===== src/rtl/demux13_stream_pkg.sv =====
// Shared constants for the 1-to-3 stream demultiplexer: select encodings and
// per-channel buffer depth.
package demux13_stream_pkg;

    localparam logic [1:0] SEL_CH0 = 2'b00;
    localparam logic [1:0] SEL_CH1 = 2'b01;
    localparam logic [1:0] SEL_CH2 = 2'b10;
    localparam logic [1:0] SEL_ILL = 2'b11;

    localparam int unsigned FIFO_DEPTH = 2;
    localparam int unsigned NUM_CH     = 3;

endpackage


===== src/rtl/sync_fifo2.sv =====
// Two-entry synchronous FIFO with 1-bit wrapping pointers and an occupancy count.
// Push is ignored when full and pop is ignored when empty.
module sync_fifo2
    import demux13_stream_pkg::*;
#(
    parameter int unsigned DATA_WIDTH = 32
) (
    input  logic                  clk,
    input  logic                  rst,
    input  logic                  push,
    input  logic                  pop,
    input  logic [DATA_WIDTH-1:0] din,
    output logic [DATA_WIDTH-1:0] dout,
    output logic                  full,
    output logic                  empty
);

    localparam int unsigned CntW = $clog2(FIFO_DEPTH + 1);

    logic [DATA_WIDTH-1:0] mem_q [FIFO_DEPTH];
    logic [DATA_WIDTH-1:0] mem_d [FIFO_DEPTH];
    logic                  wr_ptr_q, wr_ptr_d;
    logic                  rd_ptr_q, rd_ptr_d;
    logic [CntW-1:0]       count_q, count_d;
    logic                  do_push, do_pop;

    assign full    = (count_q == CntW'(FIFO_DEPTH));
    assign empty   = (count_q == '0);
    assign dout    = mem_q[rd_ptr_q];
    assign do_push = push && !full;
    assign do_pop  = pop && !empty;

    always_comb begin
        mem_d    = mem_q;
        wr_ptr_d = wr_ptr_q;
        rd_ptr_d = rd_ptr_q;
        count_d  = count_q;
        if (do_push) begin
            mem_d[wr_ptr_q] = din;
            wr_ptr_d        = ~wr_ptr_q;
        end
        if (do_pop) begin
            rd_ptr_d = ~rd_ptr_q;
        end
        // Simultaneous push and pop leaves the occupancy unchanged.
        if (do_push && !do_pop) begin
            count_d = count_q + 1'b1;
        end else if (do_pop && !do_push) begin
            count_d = count_q - 1'b1;
        end
    end

    always_ff @(posedge clk) begin
        if (rst) begin
            mem_q    <= '{default: '0};
            wr_ptr_q <= 1'b0;
            rd_ptr_q <= 1'b0;
            count_q  <= '0;
        end else begin
            mem_q    <= mem_d;
            wr_ptr_q <= wr_ptr_d;
            rd_ptr_q <= rd_ptr_d;
            count_q  <= count_d;
        end
    end

endmodule


===== src/rtl/demux13_stream.sv =====
// Routes a valid/ready input stream to one of three buffered output channels;
// words with the illegal select are accepted, dropped and counted.
module demux13_stream
    import demux13_stream_pkg::*;
#(
    parameter int unsigned DATA_WIDTH = 32
) (
    input  logic                  clk,
    input  logic                  rst,
    input  logic                  in_valid,
    output logic                  in_ready,
    input  logic [DATA_WIDTH-1:0] in_data,
    input  logic [1:0]            in_sel,
    output logic [2:0]            out_valid,
    input  logic [2:0]            out_ready,
    output logic [DATA_WIDTH-1:0] out_data0,
    output logic [DATA_WIDTH-1:0] out_data1,
    output logic [DATA_WIDTH-1:0] out_data2,
    output logic                  err,
    output logic [7:0]            err_cnt
);

    logic [NUM_CH-1:0]     full_w;
    logic [NUM_CH-1:0]     empty_w;
    logic [NUM_CH-1:0]     push_w;
    logic [DATA_WIDTH-1:0] dout_w [NUM_CH];
    logic                  accept;
    logic                  err_q, err_d;
    logic [7:0]            err_cnt_q, err_cnt_d;

    // Readiness depends only on stored occupancy, never on out_ready.
    always_comb begin
        in_ready = 1'b0;
        if (!rst) begin
            case (in_sel)
                SEL_CH0: in_ready = !full_w[0];
                SEL_CH1: in_ready = !full_w[1];
                SEL_CH2: in_ready = !full_w[2];
                default: in_ready = 1'b1;
            endcase
        end
    end

    assign accept = in_valid && in_ready;

    for (genvar g = 0; g < NUM_CH; g++) begin : g_ch
        assign push_w[g] = accept && (in_sel == 2'(g));

        sync_fifo2 #(
            .DATA_WIDTH(DATA_WIDTH)
        ) u_fifo (
            .clk  (clk),
            .rst  (rst),
            .push (push_w[g]),
            .pop  (out_ready[g]),
            .din  (in_data),
            .dout (dout_w[g]),
            .full (full_w[g]),
            .empty(empty_w[g])
        );
    end

    assign out_valid = ~empty_w;
    assign out_data0 = dout_w[0];
    assign out_data1 = dout_w[1];
    assign out_data2 = dout_w[2];

    always_comb begin
        err_d     = accept && (in_sel == SEL_ILL);
        err_cnt_d = err_cnt_q;
        if (err_d && (err_cnt_q != 8'hFF)) begin
            err_cnt_d = err_cnt_q + 8'd1;
        end
    end

    always_ff @(posedge clk) begin
        if (rst) begin
            err_q     <= 1'b0;
            err_cnt_q <= 8'd0;
        end else begin
            err_q     <= err_d;
            err_cnt_q <= err_cnt_d;
        end
    end

    assign err     = err_q;
    assign err_cnt = err_cnt_q;

endmodule


===== config.mk =====
export PLATFORM = asap7
export DESIGN_NAME = demux13_stream
export DESIGN_NICKNAME = d
export VERILOG_FILES = /design/src/rtl/demux13_stream_pkg.sv /design/src/rtl/sync_fifo2.sv /design/src/rtl/demux13_stream.sv
export SDC_FILE = /design/constraint.sdc
export NUM_CORES = 1
export LEC_CHECK = 0
export ABC_AREA = 1
export BUFFER_PORTS_ARGS = -buffer_cell BUFx4_ASAP7_75t_R
export CAP_MARGIN = 20
export CORE_ASPECT_RATIO = 2
export CORE_MARGIN = 2.5
export CORE_UTILIZATION = 50
export CORNER = BC
export CTS_BUF_LIST = BUFx16f_ASAP7_75t_R
export CTS_CLUSTER_DIAMETER = 25
export DETAILED_ROUTE_END_ITERATION = 12
export GPL_TIMING_DRIVEN = 1
export MAX_ROUTING_LAYER = M5
export PLACE_DENSITY = 0.78
export SYNTH_ARGS = -nofsm -noshare
export SYNTH_HDL_FRONTEND = slang
export SYNTH_SLANG_ARGS = --single-unit

===== constraint.sdc =====
# times in ps, capacitances in fF
create_clock -name clk -period 432 [get_ports clk]
set_input_delay 21.6 -clock clk [delete_from_list [all_inputs] [get_ports clk]]
set_output_delay 21.6 -clock clk [all_outputs]
set_load 0.5 [all_outputs]

== After elaboration in Yosys (flattened, before gate mapping) ==
Cells that the tools add are included.
Storage, ports and cells
  flip-flop bits (word level): 213
  bits in latches: 0
  memory bits (writable): 0
  bits in read-only memories: 0
  input bits: 40
  output and inout bits: 109
  logic and storage cells: 119
  memories kept: 0
Cells by class
  add/subtract/negate cells: 7
  $mul: 0
  div/mod/pow operators: 0
  magnitude comparators: 9
  eq/ne operators: 7
  shifts and indexed selects: 0
  multiplexer cells: 26
  bitwise operators: 13
  reductions and logical operators: 40
Operators with widths (count)
  2-to-1 mux 32 bit: 12
  bitwise mux 64 bit: 3
  demux 32 bit (select 1 bit): 3
  logical AND 1 bit: 21
  greater-or-equal comparator 2 bit (second input constant): 6
  logical NOT 1 bit: 12
  2-to-1 mux 2 bit: 6
  inverter 1 -> 2 bit: 6
  == test 2 bit (second input constant): 5
  adder 8 x 1 -> 8 bit (second input constant): 1
  logical NOT 2 bit: 4
  != test 8 bit (second input constant): 1
  adder 2 x 1 -> 2 bit (second input constant): 3
  < comparator 2 x 1 -> 1 bit (second input constant): 3
  inverter 1 bit: 6
  nonzero test 2 bit: 3
  subtractor 2 x 1 -> 2 bit (second input constant): 3
  inverter 3 bit: 1
  one-hot mux 1 bit (3 select lines): 1
  == test 2 x 1 -> 1 bit (second input constant): 1
  2-to-1 mux 1 bit: 1

== Logic depth before layout (Yosys ltp) ==
Gate-level depths: netlist of run 1.
  word-level depth: 11
  mapped depth: 11
  mapped depth without buffers: 9

== By module ==
A second synthesis of run 1 with hierarchy kept.
Unflattened totals
  cells, all modules: 1340
  area total of the unflattened synthesis: 171.607 µm²
By module, submodules not included
  sync_fifo2: instances 3, cells each 417, area an instance 53.465 µm², sequential area each 19.829 µm²
  demux13_stream: instances 1, cells each 89, area an instance 11.212 µm², sequential area each 2.624 µm²

== Worst setup path before layout of run 1 ==
Ideal clock, no wire load.
  kind: register -> register
  start: register g_ch[0].u_fifo.count_q[0]
  end: register g_ch[1].u_fifo.mem_q[11] (netlist bit)
  setup time: 11.6 ps
  data arrival time: 203.1 ps
  data required time: 420.4 ps
  setup slack: 217.2 ps
  stages on the path, launching flop included: 11
  path buffers: 1
  period minus slack after synthesis: 214.8 ps
  path through: DFFHQNx1 INVx1 NOR2x1 OAI21x1 OAI21x1 NOR2x2 NAND2x2 NOR2x1 BUFx6f NAND2x1 AOI21x1
Between the ends
  cells in the longest elaborated chain, start to end: 7
Ends and longest elaborated chain
  start, declared: RTL line sync_fifo2.sv:24  | logic [CntW-1:0] count_q, count_d;
  start signal, assigned: RTL line sync_fifo2.sv:63  | count_q <= count_d;
  == test 2 bit: RTL line sync_fifo2.sv:27  | assign full = (count_q == CntW'(FIFO_DEPTH));
  logical NOT 1 bit: RTL line demux13_stream.sv:36  | SEL_CH0: in_ready = !full_w[0];
  one-hot mux 1 bit (3 select lines): RTL line demux13_stream.sv:35  | case (in_sel)
  2-to-1 mux 1 bit: RTL line demux13_stream.sv:34  | if (!rst) begin
  logical AND 1 bit: RTL line demux13_stream.sv:44  | assign accept = in_valid && in_ready;
  logical AND 1 bit: RTL line demux13_stream.sv:47  | assign push_w[g] = accept && (in_sel == 2'(g));
  logical AND 1 bit: RTL line sync_fifo2.sv:30  | assign do_push = push && !full;
  end signal, assigned: RTL line sync_fifo2.sv:60  | mem_q <= mem_d;
  end, declared: RTL line sync_fifo2.sv:20  | logic [DATA_WIDTH-1:0] mem_q [FIFO_DEPTH];
No other way between the ends.
A chain may end at the register's enable or synchronous reset.

== Worst setup path after layout of run 1 ==
  start: register g_ch[0].u_fifo.wr_ptr_q
  end: register g_ch[0].u_fifo.mem_q[55] (netlist bit)
Between the ends
  cells in the longest elaborated chain, start to end: 6
  elaborated cells between the ends (all ways): 7
  classes of those cells: 2 x order compare; 3 x mux; 1 x bitwise; 1 x reduce/logical
Ends and longest elaborated chain
  start, declared: RTL line sync_fifo2.sv:22  | logic wr_ptr_q, wr_ptr_d;
  start signal, assigned: RTL line sync_fifo2.sv:61  | wr_ptr_q <= wr_ptr_d;
  inverter 1 -> 2 bit (not written as such) (*): RTL line sync_fifo2.sv:39  | mem_d[wr_ptr_q] = din;
  greater-or-equal comparator 2 bit (not written as such) or < comparator 2 x 1 -> 1 bit (tied branches): RTL line sync_fifo2.sv:39
  logical AND 1 bit (not written as such): RTL line sync_fifo2.sv:39
  2-to-1 mux 32 bit (not written as such): RTL line sync_fifo2.sv:39
  demux 32 bit (select 1 bit) (*): RTL line sync_fifo2.sv:39
  bitwise mux 64 bit (*): RTL line sync_fifo2.sv:39
  end signal, assigned: RTL line sync_fifo2.sv:60
  end, declared: RTL line sync_fifo2.sv:20
Every way passes the cells marked *; elsewhere a longest branch is shown, timed or not.

==> impl_metrics.py, run 1 <==
metrics = {
    "clock_tree": {
        "cts.clk_slew.worst_paths_ps": 22,
        "cts_root_buf": "BUFx16f",
        "numCtsBuffers": 11,
        "cts_tree": "built",
        "cts_sinks": 213,
        "clk_latency_ps": 54,
        "clock_path_buffers": 3,
        "htree_levels": 1,
        "cts_setup_buffers": 0,
        "cts_resized": 0,
        "hold_buffers": 37,
    },
    "timing": {
        "rsz0062_at_grt": "no",
        "fin_skew_ps": 6.57,
        "worst_slew_pin_slew_ps": 261,
        "relSlewSlack_pct": 18.6,
        "period_needed_ps": 333,
        "maxSlewViolCount": 0,
        "max_freq_mhz": 3000,
        "layout_setup_ws_ps": 98.9,
        "setup-violations-final": 0,
        "fin_crit_sh_pct": 77.1,
        "fin_setup_tns_ps": 0,
        "hold_viol": 0,
    },
    "global_route": {
        "grt_pass1_wl_mm": 5.41,
        "grt_max_degree": 90,
        "grt_pass1_vias": 10457,
        "grt_remaining_overflow": 0,
        "grt_use_total_pct": 9.75,
    },
    "logic_synthesis": {
        "synth_cells": 1331,
        "syn_nets": 1371,
        "synth.avg_cell_area_sq_um": 0.121,
        "yosysUniqueCellTypes": 27,
        "synth_comb_area_leader": "compound AO/OA/AOI/OAI gates",
        "synthFlopType": "DFFHQNx1",
        "synth_top_area_cell": "DFFHQNx1",
        "synth-seq-area-share_pct": 38.4,
        "yosysWarnings": 1,
        "synth.area.top_cells": "DFFHQNx1 (38%), AO21x1 (13%), AOI21x1 (11%), NOR2x1 (9.3%), NAND2x1 (5.8%)",
        "synth-async-reset-ratio_pct": 0,
        "synth_compound_area_share_pct": 28.9,
        "yosys-top-cells-count": "AO21x1 (234), DFFHQNx1 (213), NOR2x1 (172)",
        "synth.cell_area_sq_um": 162,
        "synth-xor-area-share_pct": 0.496,
        "synth_top_area_share_pct": 38.4,
        "synth.most_common_cell": "AO21x1",
        "synth-seq-cells": 213,
        "synth_fa_ha_area_share_pct": 0,
        "synth-simple-area-share_pct": 22.3,
    },
    "worst_setup_path": {
        "crit_slowest_cell": "NOR2x2",
        "worst_ep_required_time_ps": 481,
        "arrival_ps": 382,
        "worstReg2RegStart": "g_ch[0].u_fifo.wr_ptr_q$_SDFFE_PP0P_",
        "worst_setup_path_end_kind": "register",
        "startpoint_type": "register",
        "cp_max_fo": 35,
        "cp-startpoint": "g_ch[0].u_fifo.wr_ptr_q$_SDFFE_PP0P_",
        "cp_cell_sequence": "BUFx3, INVx1, NOR2x2, OAI21x1, NOR2x1",
        "regToRegSetupSlack_ps": 99,
        "critPathKind": "reg2reg",
        "slowest_delay_ps": 101,
    },
    "detailed_routing": {
        "detail_route.first_pass.iterations": 4,
        "vias": 10922,
        "drtAntennaViolNets": 0,
        "wl_m4_um": 341,
        "detail_route.iter0.violations": 208,
        "drc": 0,
        "m2_length_mm": 1.30,
        "route.final.wire_length_mm": 3.42,
        "routed-wl-m3_mm": 1.66,
        "viasPerCell": 6.70,
        "wl_per_cell_um": 2.10,
    },
    "cells_and_area": {
        "n_antenna_cell": 0,
        "layout-drive-gt1-share_pct": 20.7,
        "area_growth_pct": 12.3,
        "final_nets": 1479,
    },
    "power_and_ir_drop": {
        "p_leak_nw": 115,
        "p_per_area_nw_per_um2": 8090,
        "peakVddDrop_v": 0.00377,
    },
    "min_path": {
        "min-delay-start": "in_data[16]",
        "hp-class": "in2reg",
    },
    "floorplanning": {
        "io_pins": 149,
        "chipWidth_um": 17.7,
        "core_region_area_sq_um": 317,
        "dieArea_sq_um": 539,
        "start_util_pct": 50.9,
        "fp.dieH_um": 30.4,
        "placementRows": 93,
    },
    "placed_design": {
        "gp_congestion": 0.601,
        "io_buffer_count": 148,
        "dp_hpwl_mm": 2.48,
        "post-place-ws_ps": 98.0,
    },
    "outcome": {
        "status": "finished clean",
    },
    "run": {
        "max_cap_viol_count": 0,
    },
}
-- worst max-delay path, delay by kind of cell (launching register included) --
family / cells / cell delay, ps
flops: 1 / 36
compound gates: 1 / 26
buf+inv: 2 / 132
simple gates: 2 / 111
-- area by class of cell --
type                    count  area [sq um]
fillers                  1720           136
multi-input cells         854          83.6
flip-flops and latches    213          62.2
repair buffers            198          19.2
inverters                 161          7.20
well taps                 186          5.42
clock buffers              11          3.53
clock inverters             6         0.365
-- path summary, 6_finish.rpt --
path                                                         endpoint  cells past startpoint
worst max-delay path            g_ch[0].u_fifo.mem_q[55]$_SDFFE_PP0P_                      5
worst min-delay path            g_ch[1].u_fifo.mem_q[16]$_SDFFE_PP0P_                      4
worst max register to register  g_ch[0].u_fifo.mem_q[55]$_SDFFE_PP0P_                      5
worst min register to register                err_cnt[7]$_SDFFE_PP0P_                      1
-- cell usage in the layout (no fill, tap or decap), drive strengths merged, types with 3 or more instances in the layout --
cell    Yosys  layout
NOR2      188     188
NAND2     116     116
INV       161     167
BUF       103     209
OAI21      73      73
AOI21     147     147
AND3       39      39
AND2       37      37
AO21      234     234
OA21        6       6
NAND3       3       3
XOR2        5       5
DFFHQN    213     213
-- power by group --
part | switching (mW) | internal [mW] | total, mW
sequential | 0.0221 | 0.762 | 0.784
clock | 0.257 | 0.240 | 0.497
combinational | 0.110 | 0.0776 | 0.188
-- cells by family (layout without fill, tap and decap cells) --
logic type	Yosys count	after routing
AO/OA/AOI/OAI	460	460
AND/OR/NAND/NOR	389	389
buffers and inverters	264	376
flip-flops	213	213
XOR/XNOR	5	5
-- stage by stage --
stage                     cells  utilization [%]  total power [mW]  area [sq um]  hold slack (ps)
after floorplan            1331                -             0.941           162             24.7
after global placement     1575             55.1             0.991           175             40.5
after detailed placement   1575             55.1             0.992           175             41.1
after CTS                  1629             57.2              1.48           181             2.42
after global routing       1629             57.2              1.50           181             3.46
final                      1629             57.2              1.47           181             1.65
-- flip-flops by register name, indices dropped and copies added (netlist names) --
name and count:
g_ch.u_fifo.mem_q 192, err_cnt 8, g_ch.u_fifo.count_q 6, g_ch.u_fifo.rd_ptr_q 3, g_ch.u_fifo.wr_ptr_q 3, err 1
-- routing by layer --
layer | global-route usage [%] | share of wire, %
M5 | 2.07 | 3.7
M6 | - | 0
M3 | 15.3 | 48
M4 | 2.71 | 10
M7 | - | 0
M2 | 16.3 | 38
Power figures use the tool's default switching activity.
==> inputs of run 2 (changes only) <==
--- a/config.mk
+++ b/config.mk
@@ -17,7 +17,7 @@
 export DETAILED_ROUTE_END_ITERATION = 12
 export GPL_TIMING_DRIVEN = 1
 export MAX_ROUTING_LAYER = M5
-export PLACE_DENSITY = 0.78
+export PLACE_DENSITY = 0.8
 export SYNTH_ARGS = -nofsm -noshare
 export SYNTH_HDL_FRONTEND = slang
 export SYNTH_SLANG_ARGS = --single-unit
==> constraint.sdc (replaced) <==
# times in ps, capacitances in fF
create_clock -name clk -period 305 [get_ports clk]
set_input_delay 15.25 -clock clk [delete_from_list [all_inputs] [get_ports clk]]
set_output_delay 15.25 -clock clk [all_outputs]
set_load 0.5 [all_outputs]
==> run 2 against run 1 <==
  * The flow now finishes with violations (slew limit)
  * Non-clock buffer count is 62 higher
  * Sequential power is 40% higher
  * Register-to-register slack worse by 45 ps
  * Sequential share of layout area is 1.2 points lower
  * First-iteration DRC count fell by 26%
  * Global-route usage is 0.27 points higher
==> impl_metrics.py, run 2 (same netlist as run 1, synthesis figures left out) <==
metrics = {
    "clock_tree": {
        "cts_tree": "built",
        "htree_levels": 1,
        "cts.clk_slew.worst_paths_ps": 15,
        "cts_sinks": 213,
        "numCtsBuffers": 12,
        "clock_path_buffers": 3,
        "clk_latency_ps": 53,
        "cts_setup_buffers": 0,
        "cts_root_buf": "BUFx16f",
    },
    "detailed_routing": {
        "drtAntennaViolNets": 0,
        "vias": 11252,
        "wl_per_cell_um": 2.07,
        "route.final.wire_length_mm": 3.51,
        "drc": 0,
        "viasPerCell": 6.65,
        "detail_route.iter0.violations": 154,
        "detail_route.first_pass.iterations": 4,
    },
    "min_path": {
        "whs_path_depth": 4,
        "min_to": "g_ch[1].u_fifo.count_q[0]$_SDFFE_PP0P_",
        "min-delay-start": "out_ready[1]",
        "hp-class": "in2reg",
    },
    "cells_and_area": {
        "layout-drive-gt1-share_pct": 24.0,
        "mostFrequentLayoutCells": "AO21x1 (234), DFFHQNx1 (210), NOR2x1 (172)",
        "final_nets": 1542,
        "largest-register": "g_ch.u_fifo.mem_q",
        "final_common_cell": "AO21x1",
        "n_antenna_cell": 0,
        "area_growth_pct": 16.2,
        "largest_reg_flops": 192,
    },
    "placed_design": {
        "post-place-ws_ps": 57.7,
        "io_buffer_count": 148,
        "dp_hpwl_mm": 2.59,
        "gp_congestion": 0.654,
    },
    "worst_setup_path": {
        "worstReg2RegStart": "g_ch[2].u_fifo.count_q[0]$_SDFFE_PP0P_",
        "cp_max_fo": 34,
        "cp-startpoint": "g_ch[2].u_fifo.rd_ptr_q$_SDFFE_PP0P_",
        "critPathKind": "reg2out",
        "startpoint_type": "register",
        "cp_num_buf_inv": 2,
        "arrival_ps": 238,
        "cp_cell_sequence": "BUFx6f, NOR2x1, AO21x1, BUFx4",
        "crit_family": "flip-flops",
        "r2r_end": "g_ch[1].u_fifo.mem_q[47]$_SDFFE_PP0P_",
        "crit_slowest_cell": "DFFHQNx2",
        "regToRegSetupSlack_ps": 53,
        "reg2reg_depth": 10,
        "worst_setup_path_end_kind": "output port",
        "slowest_delay_ps": 78,
        "worst_ep_required_time_ps": 290,
    },
    "global_route": {
        "grt_remaining_overflow": 0,
        "grt_pass1_vias": 10730,
        "grt_max_degree": 84,
        "grt_use_total_pct": 10.0,
        "grt_pass1_wl_mm": 5.55,
    },
    "timing": {
        "rsz0062_at_grt": "no",
        "setup-violations-final": 0,
        "fin_skew_ps": 5.02,
        "relSlewSlack_pct": -3.10,
        "fin_crit_sh_pct": 83.1,
        "period_needed_ps": 253,
        "hold_viol": 0,
        "max_freq_mhz": 3950,
        "layout_setup_ws_ps": 51.6,
        "maxSlewViolCount": 15,
        "worst_slew_pin_slew_ps": 330,
        "fin_setup_tns_ps": 0,
    },
    "floorplanning": {
        "dieArea_sq_um": 539,
        "core_region_area_sq_um": 317,
        "chipWidth_um": 17.7,
        "io_pins": 149,
        "fp.dieH_um": 30.4,
        "start_util_pct": 50.9,
        "placementRows": 93,
    },
    "power_and_ir_drop": {
        "peakVddDrop_v": 0.00572,
        "p_leak_nw": 121,
        "p_per_area_nw_per_um2": 11800,
    },
    "run": {
        "max_cap_viol_count": 0,
    },
    "outcome": {
        "status": "finished, violations left",
        "violations": "slew limit",
    },
}
## run 2: final cells by class
cell class / count / area (sq um)
Fill cell: 1653 / 130
Multi-Input combinational cell: 854 / 83.6
Sequential cell: 213 / 62.2
Timing Repair Buffer: 260 / 24.4
Inverter: 161 / 7.20
Tap cell: 186 / 5.42
Clock buffer: 14 / 4.49
Clock inverter: 5 / 0.583
## run 2: repair_timing
action	4_1_cts	5_1_grt
hold buffers	81	0
endpoints found under the hold margin	149	0
resized for setup	0	0
## run 2: how the worst max path moves through the flow
stage | endpoint | slack, ps | cells after the start
2_1_floorplan | g_ch[1].u_fifo.mem_q[11]$_SDFFE_PP0P_ | 90 | 10
3_3_place_gp | g_ch[0].u_fifo.count_q[0]$_SDFFE_PP0P_ | 61 | 9
3_5_place_dp | g_ch[1].u_fifo.mem_q[16]$_SDFFE_PP0P_ | 58 | 10
4_1_cts | out_data2[12] | 50 | 4
5_1_grt | out_data2[6] | 42 | 4
6_report | out_data2[5] | 52 | 4
## run 2: through the flow
stage	utilization (%)	cell area [sq um]	power (mW)	hold slack, ps	cells
2_1_floorplan	-	162	1.33	18.4	1331
3_3_place_gp	55.7	177	1.41	40.3	1593
3_5_place_dp	55.7	177	1.41	42.0	1593
4_1_cts	59.2	188	2.22	0.0616	1693
5_1_grt	59.2	188	2.26	2.05	1693
6_report	59.2	188	2.21	4.27	1693
## run 2: tightest hold or removal path, delay by kind of cell
family | cells | cell delay, ps
AO/OA/AOI/OAI | 1 | 9
buffers and inverters | 2 | 30
AND/OR/NAND/NOR | 1 | 13
## run 2: power by group
part | leakage [nW] | total (mW) | switching [mW] | internal (mW)
logic | 81.0 | 0.295 | 0.169 | 0.126
registers | 35.2 | 1.10 | 0.0213 | 1.08
clock network | 4.87 | 0.816 | 0.386 | 0.430
## run 2: metal layers
layer	up-vias	GRT usage, %	wire [um]
M5	0	1.76	104
M4	90	2.40	347
M3	505	16.3	1760
M2	6074	16.6	1290
M6	0	-	0
M1	4583	-	-
M7	-	-	0
==> inputs of run 3 (changes only) <==
--- a/config.mk
+++ b/config.mk
@@ -17,7 +17,7 @@
 export DETAILED_ROUTE_END_ITERATION = 12
 export GPL_TIMING_DRIVEN = 1
 export MAX_ROUTING_LAYER = M5
-export PLACE_DENSITY = 0.8
+export PLACE_DENSITY = 0.78
 export SYNTH_ARGS = -nofsm -noshare
 export SYNTH_HDL_FRONTEND = slang
 export SYNTH_SLANG_ARGS = --single-unit
==> constraint.sdc (replaced) <==
# times in ps, capacitances in fF
create_clock -name clk -period 257 [get_ports clk]
set_input_delay 12.85 -clock clk [delete_from_list [all_inputs] [get_ports clk]]
set_output_delay 12.85 -clock clk [all_outputs]
set_load 0.5 [all_outputs]
==> run 3 against run 2 <==
  * The flow now finishes without violations
  * Cell area decreased by 0.26%
  * Combinational power is 19% higher
  * First-iteration DRC count is 42% higher
  * Clock power is 15% higher
  * Global-route usage about the same
  * Via count rose by 0.54%
  * Power up 17%
  * Register-to-register slack lost 41 ps
  * Routed wire length up 1.0%
  * Clock skew is 0.20 ps higher
  * Sequential power is 18% higher
  * Largest power group unchanged
  * Highest routed layer unchanged
==> impl_metrics.py, run 3 (same netlist as run 1, synthesis figures left out) <==
metrics = {
    "floorplanning": {
        "io_pins": 149,
        "placementRows": 93,
        "core_region_area_sq_um": 317,
        "fp.dieH_um": 30.4,
        "dieArea_sq_um": 539,
        "chipWidth_um": 17.7,
        "start_util_pct": 50.9,
    },
    "detailed_routing": {
        "drtAntennaViolNets": 0,
        "detail_route.iter0.violations": 219,
        "route.final.wire_length_mm": 3.54,
        "vias": 11313,
        "drc": 0,
        "wl_m4_um": 359,
        "routed-wl-m3_mm": 1.71,
        "wl_per_cell_um": 2.10,
        "m2_length_mm": 1.35,
        "dr.max_layer_used": "M5",
        "viasPerCell": 6.71,
        "detail_route.first_pass.iterations": 4,
    },
    "worst_setup_path": {
        "critPathKind": "reg2reg",
        "startpoint_type": "register",
        "crit_slowest_cell": "DFFHQNx1",
        "r2r_end": "g_ch[1].u_fifo.mem_q[18]$_SDFFE_PP0P_",
        "worst_ep_required_time_ps": 302,
        "regToRegSetupSlack_ps": 12,
        "worstReg2RegStart": "g_ch[0].u_fifo.count_q[0]$_SDFFE_PP0P_",
        "worst_setup_path_end_kind": "register",
        "cp_max_fo": 26,
        "reg2reg_depth": 10,
        "arrival_ps": 290,
        "slowest_delay_ps": 52,
        "cp_cell_sequence": "INVx1, NOR2x1, OAI21x1, OAI21x1, NOR2x2, NAND2x2, NOR2x1, BUFx6f, NAND2x1, AOI21x1",
    },
    "timing": {
        "maxSlewViolCount": 0,
        "hold_viol": 0,
        "relSlewSlack_pct": 36.9,
        "fin_setup_tns_ps": 0,
        "fin_crit_sh_pct": 95.3,
        "fin_skew_ps": 5.22,
        "period_needed_ps": 245,
        "max_freq_mhz": 4080,
        "worst_slew_pin_slew_ps": 202,
        "rsz0062_at_grt": "no",
        "setup-violations-final": 0,
    },
    "run": {
        "max_cap_viol_count": 0,
    },
    "cells_and_area": {
        "fillers": 1740,
        "final_common_cell": "AO21x1",
        "final_nets": 1534,
        "n_antenna_cell": 0,
        "mostFrequentLayoutCells": "AO21x1 (234), DFFHQNx1 (209), NOR2x1 (172)",
        "largest_reg_flops": 192,
        "largest-register": "g_ch.u_fifo.mem_q",
        "multi_input_area_sq_um": 83.6,
        "layout-drive-gt1-share_pct": 23.6,
        "utilization_pct": 59.0,
        "area_growth_pct": 15.9,
        "seq_area_sq_um": 62.2,
        "design_area_sq_um": 187,
    },
    "min_path": {
        "min_to": "err$_SDFF_PP0_",
        "whs_path_depth": 4,
        "min-delay-start": "in_sel[0]",
        "hp-class": "in2reg",
    },
    "clock_tree": {
        "cts_tree": "built",
        "clk_latency_ps": 54,
        "cts_root_buf": "BUFx16f",
        "clock_path_buffers": 3,
        "htree_levels": 1,
        "cts_sinks": 213,
        "cts.clk_slew.worst_paths_ps": 17,
        "cts_setup_buffers": 0,
        "numCtsBuffers": 12,
    },
    "global_route": {
        "grt_pass1_wl_mm": 5.55,
        "grt_pass1_vias": 10556,
        "grt_remaining_overflow": 0,
        "grt_max_degree": 89,
        "grt_use_total_pct": 10.1,
    },
    "power_and_ir_drop": {
        "p_int_mw": 1.91,
        "p_total_mw": 2.60,
        "netSwitchingFraction_pct": 26.5,
        "switchingPower_uw": 688,
        "pwr-share-seq_pct": 50.2,
        "p_leak_nw": 121,
        "p_per_area_nw_per_um2": 13900,
        "peakVddDrop_v": 0.00602,
        "clkPwrFrac_pct": 36.2,
        "p_comb_share_pct": 13.6,
    },
    "placed_design": {
        "io_buffer_count": 148,
        "gp_congestion": 0.651,
        "dp_hpwl_mm": 2.57,
        "placedInstanceArea_sq_um": 177,
    },
    "outcome": {
        "status": "finished clean",
    },
}
run 3: cell types whose count changed in the layout (fill, tap and decap cells not counted), sizes merged:
cell,delta
BUF,-9
INV,+2
run 3: routing by layer:
metal	vias up	track usage, %
M7	-	-
M6	0	-
M5	0	2.14
M4	82	2.37
M3	542	15.6
M2	6121	17.4
M1	4568	-
run 3: stage by stage:
stage               hold WS (ps)  instances  setup WS [ps]
detailed placement          40.0       1597           17.2
CTS                         1.47       1686           16.7
global route                1.49       1686           3.03
finish                      4.81       1686           12.0
floorplan                   16.0       1331           42.2
global placement            39.6       1597           21.2
run 3: layout make-up:
class / count / share of cell area (%)
clock inverter: 7 / 0.397
multi-input combinational: 854 / 44.6
inverter: 161 / 3.85
tap: 186 / 2.90
clock buffer: 13 / 2.23
sequential: 213 / 33.2
timing repair buffer: 252 / 12.8
run 3: worst max path at each step:
stage,start,end,slack [ps],cells past startpoint
after CTS,g_ch[2].u_fifo.rd_ptr_q$_SDFFE_PP0P_,out_data2[15],17,4
after floorplan,g_ch[0].u_fifo.count_q[0]$_SDFFE_PP0P_,g_ch[1].u_fifo.mem_q[11]$_SDFFE_PP0P_,42,10
final,g_ch[0].u_fifo.count_q[0]$_SDFFE_PP0P_,g_ch[1].u_fifo.mem_q[18]$_SDFFE_PP0P_,12,10
after global placement,g_ch[2].u_fifo.count_q[0]$_SDFFE_PP0P_,g_ch[1].u_fifo.mem_q[16]$_SDFFE_PP0P_,21,10
after detailed placement,g_ch[2].u_fifo.count_q[0]$_SDFFE_PP0P_,g_ch[1].u_fifo.mem_q[16]$_SDFFE_PP0P_,17,10
after global routing,g_ch[0].u_fifo.count_q[0]$_SDFFE_PP0P_,g_ch[1].u_fifo.mem_q[16]$_SDFFE_PP0P_,3,10
run 3: power by group through the flow:
stage / clock (mW) / combinational [mW] / sequential (mW)
global route: 0.982 / 0.368 / 1.30
floorplan: 0 / 0.245 / 1.34
finish: 0.941 / 0.352 / 1.30
global placement: 0 / 0.328 / 1.35
CTS: 0.951 / 0.354 / 1.31
detailed placement: 0 / 0.330 / 1.35
run 3: critical path, delay by kind of cell (launching register included):
family                 cells  cell delay (ps)
buffers and inverters      2               42
AO/OA/AOI/OAI              3               36
flip-flops                 1               52
AND/OR/NAND/NOR            5               85
run 3: what timing repair did:
item | 4_1_cts | 5_1_grt
resized for setup | 0 | 1
endpoints found under the hold margin | 167 | 0
hold buffers | 69 | 0
endpoints found under the setup margin | 0 | 1
